$ cat src/rtl/vga_layer_mixer.sv
// vga_layer_mixer: priority layer composite over a background, frame-synced global fade, registered VGA pins.
module vga_layer_mixer #(
  parameter int          LAYERS      = 4,
  parameter logic [23:0] BG_COLR     = 24'h6BE9F2,
  parameter int          FADE_FRAMES = 2
) (
  input  logic                   i_clk_pix,
  input  logic                   i_rst_n,
  input  logic                   i_frame,
  input  logic                   i_hsync,
  input  logic                   i_vsync,
  input  logic                   i_de,
  input  logic [LAYERS-1:0]      i_layer_active,
  input  logic [LAYERS-1:0]      i_layer_drawing,
  input  logic [24*LAYERS-1:0]   i_layer_colr,
  input  logic                   i_fade_out,
  input  logic                   i_fade_in,
  output logic                   o_fade_busy,
  output logic                   o_fade_done,
  output logic                   vga_hsync,
  output logic                   vga_vsync,
  output logic                   vga_blank_n,
  output logic                   vga_sync_n,
  output logic [7:0]             vga_r,
  output logic [7:0]             vga_g,
  output logic [7:0]             vga_b
);
  localparam int CW = $clog2(FADE_FRAMES + 1);
  typedef enum logic [1:0] {IDLE, FADE_OUT, BLACK, FADE_IN} state_t;
  state_t        state_q, state_d;
  logic [4:0]    level_q, level_d;
  logic [CW-1:0] cnt_q, cnt_d;
  logic          done_q, done_d;
  logic [23:0]   colr_q, colr_d;
  logic [23:0]   rgb_q, rgb_d;
  logic [2:0]    sync1_q, sync1_d;
  logic [2:0]    sync2_q, sync2_d;
  logic          found;
  function automatic logic [7:0] scale(input logic [7:0] c, input logic [4:0] l);
    logic [12:0] p;
    p = {5'd0, c} * {8'd0, l};
    return 8'(p >> 4);
  endfunction
  // The first active layer owns the pixel even where it is transparent.
  always_comb begin
    colr_d = BG_COLR;
    found = 1'b0;
    for (int k = 0; k < LAYERS; k++)
      if (!found && i_layer_active[k]) begin
        found = 1'b1;
        colr_d = i_layer_drawing[k] ? i_layer_colr[24*k +: 24] : BG_COLR;
      end
  end
  always_comb begin
    sync1_d = {i_hsync, i_vsync, i_de};
    sync2_d = sync1_q;
    rgb_d = sync1_q[0] ? {scale(colr_q[23:16], level_q), scale(colr_q[15:8], level_q),
                          scale(colr_q[7:0], level_q)} : 24'd0;
  end
  always_comb begin
    state_d = state_q;
    level_d = level_q;
    cnt_d = cnt_q;
    done_d = 1'b0;
    if (i_fade_out && (state_q == IDLE || state_q == FADE_IN)) begin
      state_d = FADE_OUT;
      cnt_d = '0;
    end else if (i_fade_in && !i_fade_out && (state_q == BLACK || state_q == FADE_OUT)) begin
      state_d = FADE_IN;
      cnt_d = '0;
    end else if (o_fade_busy && i_frame) begin
      if (cnt_q == CW'(FADE_FRAMES - 1)) begin
        cnt_d = '0;
        level_d = state_q == FADE_OUT ? level_q - 5'd1 : level_q + 5'd1;
        if (level_d == 5'd0) begin
          state_d = BLACK;
          done_d = 1'b1;
        end else if (level_d == 5'd16) begin
          state_d = IDLE;
          done_d = 1'b1;
        end
      end else begin
        cnt_d = cnt_q + CW'(1);
      end
    end
  end
  always_ff @(posedge i_clk_pix) begin
    if (!i_rst_n) begin
      state_q <= IDLE;
      level_q <= 5'd16;
      cnt_q <= '0;
      done_q <= 1'b0;
      colr_q <= '0;
      rgb_q <= '0;
      sync1_q <= '0;
      sync2_q <= '0;
    end else begin
      state_q <= state_d;
      level_q <= level_d;
      cnt_q <= cnt_d;
      done_q <= done_d;
      colr_q <= colr_d;
      rgb_q <= rgb_d;
      sync1_q <= sync1_d;
      sync2_q <= sync2_d;
    end
  end
  assign o_fade_busy = state_q == FADE_OUT || state_q == FADE_IN;
  assign o_fade_done = done_q;
  assign vga_hsync = sync2_q[2];
  assign vga_vsync = sync2_q[1];
  assign vga_blank_n = sync2_q[0];
  assign vga_sync_n = 1'b1;
  assign vga_r = rgb_q[23:16];
  assign vga_g = rgb_q[15:8];
  assign vga_b = rgb_q[7:0];
endmodule

$ cat config.mk
export PLATFORM = asap7
export DESIGN_NAME = vga_layer_mixer
export DESIGN_NICKNAME = d
export VERILOG_FILES = /design/src/rtl/vga_layer_mixer.sv
export SDC_FILE = /design/constraint.sdc
export NUM_CORES = 1
export LEC_CHECK = 0
export BUFFER_PORTS_ARGS = -buffer_cell BUFx2_ASAP7_75t_R
export CAP_MARGIN = 20
export CORE_UTILIZATION = 61
export CORNER = WC
export CTS_CLUSTER_DIAMETER = 15
export DETAILED_ROUTE_END_ITERATION = 10
export PLACE_DENSITY = 0.91
export SLEW_MARGIN = 20
export SYNTH_ARGS = -nofsm -noshare
export SYNTH_HDL_FRONTEND = slang
export SYNTH_SLANG_ARGS = --single-unit
export TNS_END_PERCENT = 100
$ cat constraint.sdc
# times in ps, capacitances in fF
create_clock -name i_clk_pix -period 1520 [get_ports i_clk_pix]
set_input_delay 152 -clock i_clk_pix [delete_from_list [all_inputs] [get_ports i_clk_pix]]
set_output_delay 152 -clock i_clk_pix [all_outputs]
set_load 3 [all_outputs]
### After elaboration in Yosys (flattened, before gate mapping)

Index checks and enable logic that the tools add are counted.
W data, S select, Z words.

| storage, ports and cells | value |
|---|---|
| flip-flop bits (word level) | 64 |
| input port bits | 112 |
| output and inout bits | 30 |

| operators by class | value |
|---|---|
| add/sub/neg operators | 3 |
| multipliers | 3 |
| equality and inequality tests | 5 |
| multiplexer cells | 21 |
| bitwise logic cells | 5 |
| reductions and logical operators | 29 |

Operators by type and width:

| kind | number |
|---|---|
| $mux W24 | 8 |
| $mul A8 B5 Y12 | 3 |
| $mux W2 | 6 |
| $reduce_bool A3 Y1 | 3 |
| $logic_and A1 B1 Y1 | 7 |
| $mux W1 | 6 |
| $reduce_and A3 Y1 | 2 |
| $add A5 B1 Y5 const B | 1 |
| $eq A5 B5 Y1 const B | 1 |
| $logic_not A5 Y1 | 1 |
| $mux W5 | 1 |
| $not A1 Y1 | 5 |
| $reduce_or A5 Y1 | 1 |
| $sub A5 B1 Y5 const B | 1 |
| $eq A2 B1 Y1 const B | 2 |
| $eq A2 B2 Y1 const B | 2 |
| $logic_not A1 Y1 | 4 |
| $reduce_and A4 Y1 | 1 |
| $reduce_bool A2 Y1 | 2 |
| $reduce_bool A4 Y1 | 1 |
| $logic_or A1 B1 Y1 | 3 |
| $reduce_or A3 Y1 | 1 |
| $add A2 B1 Y2 const B | 1 |
| $logic_not A2 Y1 | 1 |
| 2 further kinds | 2 |

### Logic depth before layout (Yosys ltp)

Gate-level depths: netlist (run 1).

| depth | value |
|---|---|
| depth after elaboration | 10 |
| gate-level depth with buffers | 20 |

### Worst setup path after synthesis (run 1)

Ideal clock, no wire load.

| path | value |
|---|---|
| path kind | register to register |
| start point | register level_q[2] |
| end point | register rgb_q[6] |
| setup time | 28.3 ps |
| arrival time | 977.3 ps |
| data required time | 1491.7 ps |
| path slack | 514.4 ps |
| stages on the path, launching flop included | 21 |
| path buffers | 4 |
| period minus slack after synthesis | 1005.6 ps |
| cell sequence | DFFHQNx1 BUFx3 BUFx2 BUFx2 BUFx2 NOR2x1 FAx1 INVx1 FAx1 INVx1 FAx1 INVx1 FAx1 INVx1 FAx1 MAJx2 MAJx2 MAJx2 AO21x1 AND3x1 OA21x2 |

| on the way | value |
|---|---|
| cells in the longest elaborated chain, start to end | 1 |

Ends and longest elaborated chain:

| element | line | text |
|---|---|---|
| start, declared | 31 | `logic [4:0] level_q, level_d;` |
| start signal, assigned | 99 | `level_q <= level_d;` |
| $mul A8 B5 Y12 | 41 | `p = {5'd0, c} * {8'd0, l};` |
| end signal, assigned | 103 | `rgb_q <= rgb_d;` |
| end, declared | 35 | `logic [23:0] rgb_q, rgb_d;` |

Every way passes these cells.
A chain may end at the register's enable or synchronous reset.

### Worst setup path after layout (run 1)

| path | value |
|---|---|
| start point | register level_q[2] |
| end point | register rgb_q[22] |

The elaborated chain is that of the path after synthesis.

==> results of run 1 <==
==> flip-flops by register name, summed over array words and instances, names as in the netlist <==
name         flops
o_fade_done      1
rgb_q           24
colr_q          24
cnt_q            2
state_q          2
level_q          5
sync1_q          3
sync2_q          3
==> cell usage after synthesis (all sizes together) <==
master | n | area [µm²]
AND2 | 35 | 3.06
AND3 | 17 | 1.49
AND4 | 4 | 0.423
AND5 | 1 | 0.117
AO21 | 17 | 1.49
AO211 | 1 | 0.233
AO22 | 1 | 0.131
AO221 | 3 | 0.437
AO222 | 9 | 1.57
AO31 | 2 | 0.467
AO32 | 5 | 0.583
AOI21 | 5 | 0.583
AOI211 | 2 | 0.350
BUF | 54 | 4.05
DFFHQN | 64 | 18.7
FA | 55 | 11.2
INV | 123 | 5.42
MAJ | 21 | 2.76
NAND2 | 13 | 1.20
NAND3 | 1 | 0.160
NOR2 | 116 | 10.2
NOR3 | 1 | 0.160
OA21 | 49 | 5.00
OA211 | 19 | 2.22
OA22 | 1 | 0.146
OA31 | 1 | 0.219
OAI21 | 2 | 0.233
OAI22 | 1 | 0.146
OR2 | 21 | 1.90
OR3 | 24 | 2.10
OR4 | 12 | 1.24
TIEHI | 1 | 0.0437
XNOR2 | 46 | 7.49
XOR2 | 10 | 1.60
==> cells by family (layout without fill, tap and decap cells) <==
| kind of cell | after synthesis | in the layout | synth area share |
|---|---|---|---|
| simple gates | 245 | 245 | 0.253 |
| buf+inv | 177 | 290 | 0.109 |
| compound gates | 118 | 118 | 0.158 |
| fa+ha+maj | 76 | 76 | 0.161 |
| flops | 64 | 64 | 0.214 |
| xor+xnor | 56 | 56 | 0.104 |
| other cells | 1 | 1 | 0.000502 |
==> metrics by stage <==
step | hold slack [ps] | total power, W | instance area, µm²
3_5_place_dp | 90.5 | 0.0000699 | 96.6
6_report | 85.4 | 0.000101 | 98.9
4_1_cts | 83.2 | 0.000101 | 98.6
2_1_floorplan | 87.3 | 0.0000647 | 87.1
3_3_place_gp | 90.5 | 0.0000694 | 96.1
5_1_grt | 77.5 | 0.000104 | 98.9
==> final timing paths <==
check / slack (ps) / to / cells after the start
setup reg to reg: 497 / rgb_q[22] / 17
hold reg to reg: 91 / sync2_q[2] / 2
setup / recovery: 497 / rgb_q[22] / 17
hold / removal: 85 / sync1_q[0] / 2
==> cells in the final DEF, fill, tap and decap left out, types with 19 or more instances in the layout <==
cell type and count:
OR2x2 19, MAJx2 21, FAx1 55, INVx1 121, DFFHQNx1 60, OA211x2 19
OR3x1 24, NOR2x1 115, XNOR2x2 38, BUFx2 149, AND2x2 35, OA21x2 49
==> critical path, delay by kind of cell, from the launching register on <==
family / cells / cell delay [ps]
flip-flops: 1 / 101
AND/OR/NAND/NOR: 2 / 105
AO/OA/AOI/OAI: 3 / 97
adder cells (fa/ha/maj): 7 / 428
buffers and inverters: 5 / 254
==> final cells by class <==
cell class	count	share of cell area
inverters	123	0.0549
tie cells	1	0.000442
clock buffers	13	0.0181
well taps	86	0.0254
repair buffers	151	0.113
clock inverters	3	0.00221
flip-flops and latches	64	0.189
multi-input cells	495	0.596
==> routing by layer <==
metal / up-vias / GRT usage / routed length (µm)
M2: 3148 / 0.211 / 516
M7: - / 0 / 0
M6: 0 / 0 / 0
M1: 2417 / - / -
M5: 0 / 0.0213 / 29
M4: 37 / 0.0649 / 261
M3: 439 / 0.193 / 719
==> power breakdown <==
group          leakage [nW]  total (W)  internal [W]  switching, W
Clock                  36.0  0.0000325     0.0000181     0.0000144
Combinational          1010  0.0000247     0.0000132     0.0000105
Sequential              177  0.0000438     0.0000409    0.00000275
Total                  1220   0.000101     0.0000723     0.0000276
==> results.sh, run 1 <==
export IMPL_outcome="finished, final reports clean"
export IMPL_setup_viol=0
export IMPL_drive_above_1_share=0.452
export IMPL_syn_area_um2=87.1
export IMPL_ctsHoldBuffers=0
export IMPL_grt_max_degree=38
export IMPL_final_cells=936
export IMPL_die_h_um=14.0
export IMPL_slew_headroom=0.213
export IMPL_gp_congestion=0.582
export IMPL_cts_tree="done"
export IMPL_dp_cells=917
export IMPL_n_antenna_cell=0
export IMPL_layout_setup_ws_ps=497
export IMPL_path_cells="BUFx2 -> NOR2x1 -> FAx1 -> INVx1 -> FAx1 -> INVx1 -> FAx1 -> INVx1 -> FAx1 -> INVx1 -> FAx1 -> MAJx2 -> MAJx2 -> AND3x1 -> OA21x2 -> OA211x2 -> AO21x1"
export IMPL_dr_pass1_iters=4
export IMPL_track_usage=0.0999
export IMPL_grt_pass1_vias=5906
export IMPL_leakage_nw=1220
export IMPL_critPathMaxStageDelay_ps=130
export IMPL_synth_warnings=1
export IMPL_crit_type="flip-flop to flip-flop"
export IMPL_crit_fanout=34
export IMPL_core_area_um2=138
export IMPL_dp_hpwl_um=1280
export IMPL_numClockSinks=64
export IMPL_max_freq_mhz=978
export IMPL_tightest_slew_ps=252
export IMPL_powerDensity_nw_per_um2=1020
export IMPL_drc=0
export IMPL_cts_inserted_buffers=9
export IMPL_worstSetupEndpointType="flip-flop"
export IMPL_r2r_start="level_q[2]"
export IMPL_crit_path_start="level_q[2]"
export IMPL_setup_tns_ps=0
export IMPL_grt_pass1_wl_um=2600
export IMPL_hp_class="input pin to flip-flop"
export IMPL_ys_types=43
export IMPL_die_area_um2=195
export IMPL_syn_area_per_cell_um2=0.118
export IMPL_cts_max_path_buffers=2
export IMPL_finish_utilization=0.717
export IMPL_nets=1012
export IMPL_ant_nets=0
export IMPL_seqCellArea_um2=18.7
export IMPL_critPathSlowestCell="BUFx2"
export IMPL_grt_setup_unrepaired="false"
export IMPL_min_from="i_de"
export IMPL_vias=6041
export IMPL_cts_setup_buffers=0
export IMPL_n_fill_cell=665
export IMPL_cts_reportedPaths_clkPinSlew_ps=35
export IMPL_drt_iter0_drc=93
export IMPL_cpMostUsedCell="FAx1"
export IMPL_maxSlewViolCount=0
export IMPL_fin_crit_sh=0.673
export IMPL_syn_inst=737
export IMPL_ys_ff_latch=64
export IMPL_multi_input_area_um2=58.9
export IMPL_irDropWorstVdd_uv=564
export IMPL_port_buffers=140
export IMPL_cts_root_buf="BUFx4"
export IMPL_row_count=43
export IMPL_area_growth_pct=13.5
export IMPL_cap_violations=0
export IMPL_clock_latency_ps=92
export IMPL_start_util=0.632
export IMPL_arrival_ps=1094
export IMPL_via_per_inst=6.45
export IMPL_worstPathRequired_ps=1592
export IMPL_cts_resized=0
export IMPL_crit_path_start_kind="flip-flop"
export IMPL_wl_per_cell_um=1.63
export IMPL_timing_final_hold_violations=0
export IMPL_period_needed_ps=1023
export IMPL_fin_skew_ps=7.22
export IMPL_die_w_um=14.0
export IMPL_pre_cts_slack_ps=506
export IMPL_syn_num_nets=904
export IMPL_routed_wl_um=1530
export IMPL_grt_overflow=0
export IMPL_htreeDepth=3
export IMPL_ios=142
export IMPL_ys_seq_area_frac=0.214
No activity file was read; power rests on OpenSTA's default activity.
==> run 2: changes to the inputs <==
--- a/config.mk
+++ b/config.mk
@@ -7,11 +7,11 @@
 export LEC_CHECK = 0
 export BUFFER_PORTS_ARGS = -buffer_cell BUFx2_ASAP7_75t_R
 export CAP_MARGIN = 20
-export CORE_UTILIZATION = 61
+export CORE_UTILIZATION = 57
 export CORNER = WC
 export CTS_CLUSTER_DIAMETER = 15
 export DETAILED_ROUTE_END_ITERATION = 10
-export PLACE_DENSITY = 0.91
+export PLACE_DENSITY = 0.86
 export SLEW_MARGIN = 20
 export SYNTH_ARGS = -nofsm -noshare
 export SYNTH_HDL_FRONTEND = slang
==> constraint.sdc (replaced) <==
# times in ps, capacitances in fF
create_clock -name i_clk_pix -period 1010 [get_ports i_clk_pix]
set_input_delay 101 -clock i_clk_pix [delete_from_list [all_inputs] [get_ports i_clk_pix]]
set_output_delay 101 -clock i_clk_pix [all_outputs]
set_load 3 [all_outputs]
==> results.sh, run 2 (same netlist as run 1, synthesis figures left out) <==
export IMPL_outcome="finished, final reports clean"
export IMPL_m4_length_um=250
export IMPL_arrival_ps=1000
export IMPL_timing_final_hold_violations=0
export IMPL_n_antenna_cell=0
export IMPL_reg_top3="colr_q x24, rgb_q x24, level_q x5"
export IMPL_wl_m3_um=734
export IMPL_n_fill_cell=751
export IMPL_drc=0
export IMPL_numClockSinks=64
export IMPL_grt_setup_unrepaired="false"
export IMPL_cts_setup_buffers=0
export IMPL_multi_input_area_um2=58.9
export IMPL_seqCellArea_um2=18.7
export IMPL_maxSlewViolCount=0
export IMPL_gp_congestion=0.583
export IMPL_tightest_slew_ps=241
export IMPL_htreeDepth=3
export IMPL_crit_fanout=20
export IMPL_layout_setup_ws_ps=81.9
export IMPL_drive_above_1_share=0.452
export IMPL_vias=5969
export IMPL_drt_iter0_drc=173
export IMPL_pre_cts_slack_ps=93.2
export IMPL_p_int_w=0.000107
export IMPL_max_freq_mhz=1080
export IMPL_crit_type="flip-flop to flip-flop"
export IMPL_worstSetupEndpointType="flip-flop"
export IMPL_leakage_nw=1220
export IMPL_wl_per_cell_um=1.63
export IMPL_area_growth_pct=13.6
export IMPL_cts_max_path_buffers=2
export IMPL_clock_latency_ps=94
export IMPL_fin_skew_ps=7.26
export IMPL_slew_headroom=0.245
export IMPL_crit_path_start_kind="flip-flop"
export IMPL_ctsHoldBuffers=0
export IMPL_irDropWorstVdd_uv=656
export IMPL_swShare=0.285
export IMPL_worstPathRequired_ps=1081
export IMPL_row_count=45
export IMPL_die_w_um=14.4
export IMPL_cts_tree="done"
export IMPL_seqPwrFrac=0.436
export IMPL_p_comb_frac=0.242
export IMPL_fin_crit_sh=0.919
export IMPL_dr_pass1_iters=4
export IMPL_grt_pass1_wl_um=2580
export IMPL_cts_resized=0
export IMPL_die_h_um=14.4
export IMPL_dp_cells=925
export IMPL_powerDensity_nw_per_um2=1530
export IMPL_cts_root_buf="BUFx4"
export IMPL_nets=1013
export IMPL_layout_commonest_cell="BUFx2"
export IMPL_grt_pass1_vias=5743
export IMPL_hp_class="input pin to flip-flop"
export IMPL_die_area_um2=206
export IMPL_final_cell_mix="BUFx2, INVx1, NOR2x1"
export IMPL_ant_nets=0
export IMPL_setup_viol=0
export IMPL_final_cells=941
export IMPL_grt_overflow=0
export IMPL_cap_violations=0
export IMPL_holdWs_ps=32.0
export IMPL_ios=142
export IMPL_grt_max_degree=39
export IMPL_via_per_inst=6.34
export IMPL_track_usage=0.0934
export IMPL_p_clk_frac=0.322
export IMPL_routed_wl_um=1530
export IMPL_power_switching_w=0.0000431
export IMPL_drt_m2_wl_um=518
export IMPL_routed_top_layer="M5"
export IMPL_dp_hpwl_um=1310
export IMPL_period_needed_ps=928
export IMPL_cts_reportedPaths_clkPinSlew_ps=36
export IMPL_cts_inserted_buffers=9
export IMPL_core_area_um2=150
export IMPL_finalPower_w=0.000151
export IMPL_setup_tns_ps=0
export IMPL_port_buffers=140
export IMPL_start_util=0.582
-- run 2: cell count changes in the layout (fill, tap and decap cells not counted) --
cell,delta
BUFx4f,-2
INVx5,+2
BUFx10,-1
BUFx2,+1
BUFx5,+1
-- run 2: power by group through the flow --
stage / registers [W] / logic [W] / clock network (W)
6_report: 0.0000658 / 0.0000366 / 0.0000487
5_1_grt: 0.0000660 / 0.0000384 / 0.0000516
4_1_cts: 0.0000658 / 0.0000367 / 0.0000496
3_5_place_dp: 0.0000681 / 0.0000367 / 0
3_3_place_gp: 0.0000680 / 0.0000362 / 0
2_1_floorplan: 0.0000656 / 0.0000313 / 0
-- run 2: final timing paths --
check              from    endpoint  slack, ps  depth (start not counted)
max          level_q[3]    rgb_q[6]         82                         15
min                i_de  sync1_q[0]         32                          2
max reg2reg  level_q[3]    rgb_q[6]         82                         15
min reg2reg  sync1_q[1]  sync2_q[1]         88                          2
-- run 2: metrics by stage --
step                      utilization  instance area (µm²)
after floorplan                     -                 87.1
after global placement          0.647                 96.7
after detailed placement        0.648                 96.9
after CTS                       0.661                 98.9
after global routing            0.661                 98.9
final                           0.661                 98.9
-- run 2: area by class of cell --
cell class              instances  area share
clock buffers                  11      0.0158
clock inverters                 5     0.00427
inverters                     123      0.0548
multi-input cells             495       0.596
flip-flops and latches         64       0.189
well taps                      90      0.0265
tie cells                       1    0.000442
repair buffers                152       0.113
-- run 2: critical path, cell delays in order (launching register included) --
cell and delay, ps:
DFFHQNx2 124, BUFx6f 58, NOR2x1 34, XNOR2x2 61, XNOR2x2 48, FAx1 61
INVx1 32, FAx1 142, INVx1 42, FAx1 51, MAJx2 58, MAJx2 53
MAJx2 46, AO21x1 40, AOI21x1 18, OA21x2 32
-- run 2: metal layers --
| layer | up-vias | GRT usage |
|---|---|---|
| M1 | 2420 | - |
| M2 | 3127 | 0.195 |
| M3 | 388 | 0.181 |
| M4 | 34 | 0.0600 |
| M5 | 0 | 0.0208 |
| M6 | 0 | 0 |
| M7 | - | 0 |
==> run 3: changes to the inputs <==
==> constraint.sdc (replaced) <==
# times in ps, capacitances in fF
create_clock -name i_clk_pix -period 950 [get_ports i_clk_pix]
set_input_delay 95 -clock i_clk_pix [delete_from_list [all_inputs] [get_ports i_clk_pix]]
set_output_delay 95 -clock i_clk_pix [all_outputs]
set_load 3 [all_outputs]
==> results.sh, run 3 (same netlist as run 1, synthesis figures left out) <==
export IMPL_cts_inserted_buffers=9
export IMPL_drive_above_1_share=0.462
export IMPL_cpMostUsedCell="FAx1"
export IMPL_nets=1028
export IMPL_track_usage=0.0910
export IMPL_arrival_ps=987
export IMPL_fin_skew_ps=7.56
export IMPL_grt_max_degree=38
export IMPL_max_freq_mhz=1090
export IMPL_hp_class="input pin to flip-flop"
export IMPL_area_growth_pct=15.5
export IMPL_cts_root_buf="BUFx4"
export IMPL_slew_headroom=0.266
export IMPL_final_cell_mix="BUFx2, INVx1, NOR2x1"
export IMPL_wl_per_cell_um=1.56
export IMPL_crit_fanout=11
export IMPL_grt_setup_unrepaired="true"
export IMPL_core_area_um2=150
export IMPL_maxSlewViolCount=0
export IMPL_grt_overflow=0
export IMPL_ios=142
export IMPL_crit_family="adder cells"
export IMPL_grt_pass1_wl_um=2520
export IMPL_setup_viol=0
export IMPL_drc=0
export IMPL_placed_cell_area_um2=97.5
export IMPL_worstSetupEndpointType="flip-flop"
export IMPL_n_fill_cell=770
export IMPL_htreeDepth=3
export IMPL_grt_pass1_vias=5745
export IMPL_dp_hpwl_um=1280
export IMPL_wl_m3_um=683
export IMPL_cts_max_path_buffers=2
export IMPL_gp_congestion=0.584
export IMPL_cts_tree="done"
export IMPL_drt_iter0_drc=142
export IMPL_crit_type="flip-flop to flip-flop"
export IMPL_die_w_um=14.4
export IMPL_vias=6040
export IMPL_design_area_um2=101
export IMPL_m4_length_um=252
export IMPL_row_count=45
export IMPL_irDropWorstVdd_uv=613
export IMPL_cts_reportedPaths_clkPinSlew_ps=37
export IMPL_period_needed_ps=915
export IMPL_n_antenna_cell=0
export IMPL_dr_pass1_iters=4
export IMPL_crit_path_start_kind="flip-flop"
export IMPL_outcome="finished, final reports clean"
export IMPL_critPathSlowestCell="FAx1"
export IMPL_ant_nets=0
export IMPL_holdWs_ps=25.3
export IMPL_min_path_cells=2
export IMPL_worst_path_stages=13
export IMPL_critPathMaxStageDelay_ps=184
export IMPL_tightest_slew_ps=235
export IMPL_die_h_um=14.4
export IMPL_die_area_um2=206
export IMPL_numClockSinks=64
export IMPL_reg_top3="colr_q x24, rgb_q x24, level_q x5"
export IMPL_path_cells="BUFx2 -> NOR2x1 -> FAx1 -> INVx1 -> FAx1 -> INVx1 -> FAx1 -> OR3x1 -> OA211x2 -> AO32x1 -> OA31x2 -> XNOR2x1 -> AND2x2"
export IMPL_r2r_cells=13
export IMPL_routed_wl_um=1490
export IMPL_via_per_inst=6.32
export IMPL_layout_commonest_cell="BUFx2"
export IMPL_start_util=0.582
export IMPL_drt_m2_wl_um=512
export IMPL_fin_crit_sh=0.963
export IMPL_port_buffers=140
export IMPL_leakage_nw=1250
export IMPL_path_buf_inv=3
export IMPL_timing_final_hold_violations=0
export IMPL_worstPathRequired_ps=1023
export IMPL_clock_latency_ps=95
export IMPL_powerDensity_nw_per_um2=1650
export IMPL_cap_violations=0
==> run 3: changes by cell type in the layout (fill, tap and decap cells not counted), moves of 2 or more <==
cell    delta
BUFx2     +12
INVx3      -3
BUFx3      +2
BUFx6f     +2
INVx6      +2
==> run 3: final timing paths <==
kind,start,end,slack (ps)
setup / recovery,level_q[4],rgb_q[7],35
hold / removal,i_de,sync1_q[0],25
setup reg to reg,level_q[4],rgb_q[7],35
hold reg to reg,sync1_q[1],sync2_q[1],91
==> run 3: area by class of cell <==
class	instances	area, µm²	area share
Tap cell	90	2.62	0.0261
Timing Repair Buffer	167	12.4	0.123
Sequential cell	64	18.7	0.186
Clock inverter	4	0.685	0.00681
Tie cell	1	0.0437	0.000435
Multi-Input combinational cell	495	58.9	0.586
Clock buffer	12	1.76	0.0175
Inverter	123	5.42	0.0539
==> run 3: where the power goes <==
group / switching (W) / internal, W
clock: 0.0000260 / 0.0000311
sequential: 0.00000428 / 0.0000654
combinational: 0.0000167 / 0.0000213
==> run 3: worst register-to-register path: cells and delay by family, from the launching register on <==
| family | cells | stage delay (ps) |
|---|---|---|
| AOI/OAI and AO/OA | 3 | 160 |
| xor gates and xnor gates | 1 | 18 |
| adders and majority gates | 3 | 315 |
| buffers and inverters | 3 | 131 |
| DFF | 1 | 140 |
| and+or+nand+nor | 3 | 129 |
==> run 3: layer usage <==
layer | up-vias | track usage | share of wire
M7 | - | 0 | 0
M6 | 0 | 0 | 0
M5 | 0 | 0.0264 | 0.026
M4 | 47 | 0.0613 | 0.17
M3 | 406 | 0.169 | 0.46
M2 | 3134 | 0.191 | 0.34
M1 | 2453 | - | -
==> run 3: per-stage QoR <==
step	setup TNS, ps	total power (W)	cells	utilization	setup slack (ps)
floorplan	0	0.000103	737	-	2.24
global placement	0	0.000111	932	0.652	37.4
detailed placement	0	0.000111	932	0.652	27.6
CTS	0	0.000167	948	0.668	21.5
global route	-3.71	0.000171	956	0.673	-3.71
finish	0	0.000166	956	0.673	35.3
==> run 3: timing repair <==
action,in CTS,in global routing
setup buffers,0,8
gates resized for setup,0,0
hold buffers,0,0
endpoints found under the setup margin,0,4
